$ cat config.mk
export PLATFORM = ihp-sg13g2
export DESIGN_NAME = wdata_arb_mux
export DESIGN_NICKNAME = d
export VERILOG_FILES = /design/src/rtl/wdata_arb_mux.sv
export SDC_FILE = /design/constraint.sdc
export NUM_CORES = 1
export LEC_CHECK = 0
export BUFFER_PORTS_ARGS = -buffer_cell sg13g2_buf_2
export CORE_UTILIZATION = 45
export DETAILED_ROUTE_END_ITERATION = 12
export PLACE_DENSITY = 0.84
export SLEW_MARGIN = 30
export SYNTH_ARGS = -nofsm -noshare
export SYNTH_HDL_FRONTEND = slang
export SYNTH_SLANG_ARGS = --single-unit
$ cat constraint.sdc
create_clock -name clk -period 1.37 [get_ports clk]
set_clock_uncertainty 0.2 [all_clocks]
set_input_delay 0.411 -clock clk [delete_from_list [all_inputs] [get_ports clk]]
set_output_delay 0.411 -clock clk [all_outputs]
set_load 0.05 [all_outputs]
$ cat src/rtl/wdata_arb_mux.sv
// ---------------------------------------------------------------------------
// wdata_arb_mux
//
// Write-data multiplexer that sits between several master write ports and a
// single slave-side write-data bus. When a transfer starts, the one-hot
// arbiter grant is captured. That master stays selected for the whole burst.
// Each beat passes through one output register that uses a valid/ready
// handshake. The final beat of the burst is marked with s_wlast.
//
// Ports
//   clk        system clock, rising edge
//   rst        synchronous reset, active-high
//   grant      one-hot grant from the arbiter, sampled only on start
//   start      single-cycle pulse that begins a transfer for grant
//   burst_len  number of beats minus one (0 = single beat)
//   m_wdata    packed master data, master i at [i*DATA_W +: DATA_W]
//   m_wvalid   per-master beat valid
//   m_wready   per-master beat accept (only the selected master can see 1)
//   s_wdata    registered slave-side write data
//   s_wvalid   registered slave-side beat valid
//   s_wlast    final beat of the burst, qualified by s_wvalid
//   s_wready   slave accepts the beat held in the output register
//   busy       a transfer is in progress
//   err        single-cycle pulse when start arrives with a zero or
//              multi-hot grant
// ---------------------------------------------------------------------------
module wdata_arb_mux #(
    parameter int NUM_MASTERS = 2,
    parameter int DATA_W      = 32,
    parameter int BURST_W     = 4
) (
    input  logic                          clk,
    input  logic                          rst,
    input  logic [NUM_MASTERS-1:0]        grant,
    input  logic                          start,
    input  logic [BURST_W-1:0]            burst_len,
    input  logic [NUM_MASTERS*DATA_W-1:0] m_wdata,
    input  logic [NUM_MASTERS-1:0]        m_wvalid,
    output logic [NUM_MASTERS-1:0]        m_wready,
    output logic [DATA_W-1:0]             s_wdata,
    output logic                          s_wvalid,
    output logic                          s_wlast,
    input  logic                          s_wready,
    output logic                          busy,
    output logic                          err
);

    localparam int SEL_W = (NUM_MASTERS > 1) ? $clog2(NUM_MASTERS) : 1;

    localparam logic [1:0] IDLE  = 2'd0;
    localparam logic [1:0] XFER  = 2'd1;
    localparam logic [1:0] DRAIN = 2'd2;

    localparam logic [BURST_W:0] CNT_ONE = 1;

    logic [1:0]         state;
    logic [SEL_W-1:0]   sel;
    logic [BURST_W-1:0] len;
    logic [BURST_W:0]   acc_cnt;

    logic [SEL_W-1:0]   grant_idx;
    logic               grant_ok;
    logic               sel_wvalid;
    logic [DATA_W-1:0]  sel_wdata;
    logic               out_free;
    logic               accept;
    logic               beat_last;

    // Encode the one-hot grant into a master index. The result is only used
    // when the grant has been confirmed to be one-hot.
    always_comb begin
        grant_idx = '0;
        for (int i = 0; i < NUM_MASTERS; i++) begin
            if (grant[i]) begin
                grant_idx = SEL_W'(i);
            end
        end
        grant_ok = $onehot(grant);
    end

    // Path from the selected master. The output register can accept a new
    // beat when it is empty or when it is being drained in this same cycle.
    // This allows one beat per cycle while s_wready stays high.
    // acc_cnt is one bit wider than len. This lets a maximum-length burst
    // reach its last compare without the counter wrapping.
    always_comb begin
        sel_wvalid = m_wvalid[sel];
        sel_wdata  = m_wdata[int'(sel) * DATA_W +: DATA_W];
        out_free   = !s_wvalid || s_wready;
        accept     = (state == XFER) && sel_wvalid && out_free;
        beat_last  = (acc_cnt == {1'b0, len});
    end

    // Only the latched master is offered ready, and only while beats are
    // still being collected. During IDLE and DRAIN every master sees 0.
    always_comb begin
        m_wready = '0;
        if (state == XFER) begin
            m_wready[sel] = out_free;
        end
    end

    assign busy = (state != IDLE);

    // Transfer control and the output register. A start that arrives while
    // busy is ignored. A stalled output (valid high, ready low) holds its
    // contents because no accept can occur while m_wready is low. A reset
    // during a burst drops the partial burst and issues no last beat.
    always_ff @(posedge clk) begin
        if (rst) begin
            state    <= IDLE;
            sel      <= '0;
            len      <= '0;
            acc_cnt  <= '0;
            s_wdata  <= '0;
            s_wvalid <= 1'b0;
            s_wlast  <= 1'b0;
            err      <= 1'b0;
        end else begin
            err <= 1'b0;
            case (state)
                IDLE: begin
                    if (start) begin
                        if (grant_ok) begin
                            sel     <= grant_idx;
                            len     <= burst_len;
                            acc_cnt <= '0;
                            state   <= XFER;
                        end else begin
                            err <= 1'b1;
                        end
                    end
                end
                XFER: begin
                    if (accept) begin
                        s_wdata  <= sel_wdata;
                        s_wvalid <= 1'b1;
                        s_wlast  <= beat_last;
                        acc_cnt  <= acc_cnt + CNT_ONE;
                        if (beat_last) begin
                            state <= DRAIN;
                        end
                    end else if (s_wready) begin
                        s_wvalid <= 1'b0;
                        s_wlast  <= 1'b0;
                    end
                end
                DRAIN: begin
                    if (s_wvalid && s_wready) begin
                        s_wvalid <= 1'b0;
                        s_wlast  <= 1'b0;
                        state    <= IDLE;
                    end
                end
                default: begin
                    state <= IDLE;
                end
            endcase
        end
    end

endmodule

==> results of run 1 <==
-- logic make-up (layout without fill, tap and decap cells) --
group	Yosys count	after routing	share of synthesized area
XOR/XNOR	6	6	0.0191
AO/OA/AOI/OAI	10	10	0.0218
flip-flops	47	47	0.504
buffers and inverters	26	174	0.0485
multiplexers	40	40	0.159
AND/OR/NAND/NOR	135	135	0.246
other	1	47	0.00159
-- worst min path at each step --
stage | to | slack, ps | cells past startpoint
5_1_grt | s_wdata[5] | 130 | 2
6_report | s_wdata[26] | 120 | 2
3_5_place_dp | s_wdata[11] | 100 | 2
4_1_cts | s_wdata[11] | 120 | 2
3_3_place_gp | s_wdata[2] | 100 | 2
2_1_floorplan | acc_cnt[3] | 100 | 2
-- critical path, delay by kind of cell, from the launching register on --
family | cells | cell delay, ps
buffers and inverters | 4 | 300
DFF | 1 | 190
and+or+nand+nor | 1 | 80
-- registers in the layout, indices dropped and copies added, names as in the netlist --
name,count
s_wdata,32
acc_cnt,5
len,4
state,2
err,1
s_wlast,1
s_wvalid,1
sel,1
-- per-layer routing --
metal   vias to the layer above  global-route usage  wire length [um]  part of all wire
Metal4                        0                   0               222             0.021
Metal2                      997               0.220              6300              0.60
Metal3                       33               0.106              3920              0.38
Metal5                        -                   0                 0                 0
Metal1                     1268                   -                 -                 -
-- synth_stat cells --
master | number | area [um2]
a21o_1 | 2 | 25.4
nand3_1 | 5 | 45.4
and4_1 | 1 | 14.5
dfrbpq_1 | 47 | 2300
xnor2_1 | 1 | 14.5
o21ai_1 | 2 | 18.1
and3_1 | 3 | 38.1
inv_1 | 8 | 43.5
buf_1 | 8 | 58.1
nand3b_1 | 2 | 25.4
a21oi_1 | 5 | 45.4
mux2_1 | 39 | 708
nor2_1 | 68 | 494
buf_8 | 2 | 47.2
nand2b_1 | 2 | 18.1
nand2_1 | 6 | 43.5
nor3_1 | 37 | 336
nor4_1 | 1 | 10.9
xor2_1 | 5 | 72.6
nand4_1 | 3 | 32.7
a22oi_1 | 1 | 10.8
and2_1 | 3 | 27.2
tiehi | 1 | 7.26
nor2b_1 | 4 | 36.3
buf_2 | 8 | 72.6
mux2_2 | 1 | 20.0
-- where the power goes --
group          internal [mW]  total [mW]  switching [mW]
registers               1.98        2.02          0.0360
logic                  0.307       0.671           0.364
clock network          0.244       0.537           0.293
-- per-stage QoR --
stage	TNS, ps	instances	worst slack (ps)
final	-124	459	-49.2
after CTS	-129	455	-55.4
after detailed placement	-3150	443	-123
after global placement	-2070	443	-105
after floorplan	-15.2	311	-15.2
after global routing	-289	459	-105
-- area by class of cell --
cell class                 instances  share of cell area
multi-input combinational        191               0.318
inverter                           8             0.00706
sequential                        47               0.359
timing repair buffer             156               0.241
clock inverter                     1            0.000847
tie                               47              0.0531
clock buffer                       9              0.0203
-- repair_timing --
action | in CTS | in global routing
gates resized for setup | 10 | 6
setup endpoints to repair | 3 | 18
pin swaps | 0 | 0
setup buffers | 2 | 4
==> results.sh, run 1 <==
export IMPL_outcome="finished, violations left"
export IMPL_violations="setup timing"
export IMPL_grt_pass1_vias=2416
export IMPL_max_slew_margin_rel=0.912
export IMPL_final_util=0.652
export IMPL_io_pins=114
export IMPL_fmax_mhz=705
export IMPL_cts_sinks=47
export IMPL_routed_wl_um=10400
export IMPL_power_leakage_nw=252
export IMPL_grt_ovfl_total=0
export IMPL_drc=0
export IMPL_maxSlewViolCount=0
export IMPL_cts_htree_levels=3
export IMPL_crit_start="state[0]"
export IMPL_crit_chain="buf_2, buf_8, nor2_2, inv_2, buf_8"
export IMPL_final_common_cell="buf_2"
export IMPL_most_common_layout_cells="buf_2 (117), nor2_1 (66), tiehi (47)"
export IMPL_dpl_cell_area_um2=6170
export IMPL_seq_area_frac_synth=0.504
export IMPL_p_total_mw=3.23
export IMPL_drive_gt1_frac=0.331
export IMPL_maxCapViolCount=0
export IMPL_core_um2=9860
export IMPL_clock_latency_ps=230
export IMPL_drv_fanout=0
export IMPL_die_w_um=136
export IMPL_n_antenna_cell=0
export IMPL_initial_core_util=0.463
export IMPL_hold_violations=0
export IMPL_period_minus_slack_ps=1420
export IMPL_setup_violations=3
export IMPL_die_area_um2=18400
export IMPL_hold_ws_ps=116
export IMPL_r2r_slack_ps=90
export IMPL_ys_types=26
export IMPL_antenna_found_initial=0
export IMPL_grt_pass1_wl_um=15800
export IMPL_netlist_area_um2=4570
export IMPL_hp_class="reg2reg"
export IMPL_worstReg2RegEnd="acc_cnt[4]"
export IMPL_numCtsBuffers=9
export IMPL_portBuffers=113
export IMPL_path_class="reg2out"
export IMPL_wl_per_cell_um=22.8
export IMPL_clk_path_buf_depth=2
export IMPL_fp_row_count=26
export IMPL_dp_hpwl_um=8730
export IMPL_required_ps=760
export IMPL_cpPeakStageDelay_ps=190
export IMPL_area_growth_syn_to_layout_pct=40.8
export IMPL_synth_seq_cells=47
export IMPL_setup_slack_ps=-49.2
export IMPL_power_density_nw_per_um2=502
export IMPL_worstReg2RegStart="state[0]"
export IMPL_critPathMaxFanout=5
export IMPL_path_clk_slew_ps=50
export IMPL_rsz0062_at_grt="yes"
export IMPL_grtUsageTotal=0.0783
export IMPL_critPathLaunchType="flip-flop"
export IMPL_crit_path_end_kind="output port"
export IMPL_ant_nets=0
export IMPL_critPathArrivalTime_ps=810
export IMPL_crit_end="busy"
export IMPL_hold_buffers=0
export IMPL_cp_common_cell="buf_8"
export IMPL_post_route_period_util=1.04
export IMPL_vias=2298
export IMPL_layout_nets=536
export IMPL_die_h_um=136
export IMPL_multi_input_area_um2=2050
export IMPL_routabilityCongestion=0.514
export IMPL_grt_max_degree=9
export IMPL_yosys_warnings=1
export IMPL_register_area_um2=2310
export IMPL_vias_per_cell=5.01
export IMPL_hp_start="s_wdata[26]"
export IMPL_drtPass1Iterations=4
export IMPL_tightest_slew_ps=220
export IMPL_slowest_stage="dfrbpq_2"
export IMPL_syn_area_per_cell_um2=17.2
export IMPL_synthCells=265
export IMPL_vdd_ir_drop_worst_uv=5880
export IMPL_fillers=511
export IMPL_cts_tree="built"
export IMPL_rr_worst_depth=7
export IMPL_stdcell_area_um2=6430
export IMPL_clockRootBuffer="buf_4"
export IMPL_drt_iter0_markers=122
export IMPL_tap_cells=0
No activity file was read; power rests on OpenSTA's default activity.
==> run 2, diff against run 1 <==
--- a/config.mk
+++ b/config.mk
@@ -6,9 +6,9 @@
 export NUM_CORES = 1
 export LEC_CHECK = 0
 export BUFFER_PORTS_ARGS = -buffer_cell sg13g2_buf_2
-export CORE_UTILIZATION = 45
+export CORE_UTILIZATION = 50
 export DETAILED_ROUTE_END_ITERATION = 12
-export PLACE_DENSITY = 0.84
+export PLACE_DENSITY = 0.91
 export SLEW_MARGIN = 30
 export SYNTH_ARGS = -nofsm -noshare
 export SYNTH_HDL_FRONTEND = slang
==> results.sh, run 2 (same netlist as run 1, synthesis figures left out) <==
export IMPL_portBuffers=113
export IMPL_wl_per_cell_um=24.2
export IMPL_vias=2316
export IMPL_core_um2=8620
export IMPL_io_pins=114
export IMPL_vias_per_cell=5.10
export IMPL_clk_path_buf_depth=2
export IMPL_intPower_mw=2.53
export IMPL_required_ps=760
export IMPL_cts_tree="built"
export IMPL_clock_latency_ps=220
export IMPL_critPathMaxFanout=3
export IMPL_grtUsageTotal=0.0883
export IMPL_combPwrFrac=0.210
export IMPL_crit_path_end_kind="output port"
export IMPL_numCtsBuffers=9
export IMPL_max_slew_margin_rel=0.906
export IMPL_largest_register="s_wdata"
export IMPL_final_common_cell="buf_2"
export IMPL_wl_metal3_um=4740
export IMPL_tap_cells=0
export IMPL_grt_pass1_vias=2466
export IMPL_outcome="finished, violations left"
export IMPL_initial_core_util=0.530
export IMPL_drv_fanout=0
export IMPL_die_area_um2=17000
export IMPL_drt_iter0_markers=127
export IMPL_path_class="reg2out"
export IMPL_path_clk_slew_ps=50
export IMPL_fmax_mhz=706
export IMPL_drc=0
export IMPL_grt_max_degree=9
export IMPL_setup_tns_ps=-80.0
export IMPL_area_growth_syn_to_layout_pct=40.2
export IMPL_fp_row_count=24
export IMPL_most_common_layout_cells="buf_2 (113), nor2_1 (65), tiehi (47)"
export IMPL_p_clk_frac=0.164
export IMPL_reg_largest_list="s_wdata: 32 flops, acc_cnt: 5 flops, len: 4 flops"
export IMPL_antenna_found_initial=0
export IMPL_die_w_um=131
export IMPL_dp_cells=440
export IMPL_maxCapViolCount=0
export IMPL_power_density_nw_per_um2=503
export IMPL_stdcell_count=454
export IMPL_hp_class="reg2reg"
export IMPL_die_h_um=131
export IMPL_setup_slack_ps=-46.6
export IMPL_grt_ovfl_total=0
export IMPL_largest_reg_flops=32
export IMPL_switchingPower_mw=0.694
export IMPL_clockRootBuffer="buf_4"
export IMPL_p_total_mw=3.22
export IMPL_ant_nets=0
export IMPL_routed_wl_um=11000
export IMPL_violations="setup timing"
export IMPL_switching_share=0.216
export IMPL_drt_metal2_wl_um=6110
export IMPL_layout_nets=531
export IMPL_period_minus_slack_ps=1420
export IMPL_critPathArrivalTime_ps=810
export IMPL_maxSlewViolCount=0
export IMPL_critPathLaunchType="flip-flop"
export IMPL_rsz0062_at_grt="yes"
export IMPL_power_leakage_nw=184
export IMPL_p_seq_frac=0.626
export IMPL_post_route_period_util=1.03
export IMPL_cts_htree_levels=3
export IMPL_drive_gt1_frac=0.330
export IMPL_hold_violations=0
export IMPL_dr_wl_metal4_um=141
export IMPL_tightest_slew_ps=234
export IMPL_dp_hpwl_um=9090
export IMPL_drtPass1Iterations=4
export IMPL_cts_sinks=47
export IMPL_grt_pass1_wl_um=16600
export IMPL_routabilityCongestion=0.575
export IMPL_setup_violations=2
export IMPL_pre_cts_ws_ps=-174
export IMPL_n_antenna_cell=0
export IMPL_highest_layer="Metal4"
export IMPL_vdd_ir_drop_worst_uv=3790
[run 2: final timing paths]
| kind | startpoint | to | slack (ps) | depth (start not counted) |
|---|---|---|---|---|
| max | state[0] | m_wready[1] | -50 | 3 |
| min | s_wdata[30] | s_wdata[30] | 120 | 2 |
| max reg2reg | state[0] | acc_cnt[3] | 70 | 6 |
| min reg2reg | s_wdata[30] | s_wdata[30] | 120 | 2 |
[run 2: stage by stage]
step           hold WS [ps]  utilization  area (um2)
2_1_floorplan          98.1            -        4900
3_3_place_gp            101        0.711        6130
3_5_place_dp            103        0.711        6130
4_1_cts                 117        0.740        6380
5_1_grt                 133        0.743        6400
6_report                121        0.743        6400
[run 2: power groups by stage]
stage / logic [mW] / registers, mW / clock network (mW)
after CTS: 0.667 / 2.01 / 0.548
after global routing: 0.724 / 2.02 / 0.604
final: 0.675 / 2.02 / 0.529
after floorplan: 0.274 / 2.16 / 0
after detailed placement: 0.636 / 2.04 / 0
after global placement: 0.618 / 2.03 / 0
[run 2: routing by layer]
layer / global-route usage / vias to the layer above
Metal3: 0.136 / 27
Metal1: - / 1265
Metal2: 0.230 / 1024
Metal4: 0 / 0
Metal5: 0 / -
[run 2: area by class of cell]
type	instances	area, um2
Sequential cell	47	2300
Fill cell	379	2220
Multi-Input combinational cell	191	2060
Timing Repair Buffer	151	1520
Tie cell	47	341
Clock buffer	9	131
Inverter	8	45.4
Clock inverter	1	5.44
[run 2: worst max-delay path, stage by stage, from the launching register on]
cell,delay (ps)
dfrbpq_1,190
nor2b_2,130
and3_2,170
buf_8,90
[run 2: timing repair]
| item | CTS | global route |
|---|---|---|
| setup buffers | 4 | 1 |
| setup endpoints to repair | 3 | 38 |
| resized for setup | 16 | 4 |
| cloned | 0 | 0 |
| pin swaps | 4 | 1 |
| hold buffers | 0 | 0 |
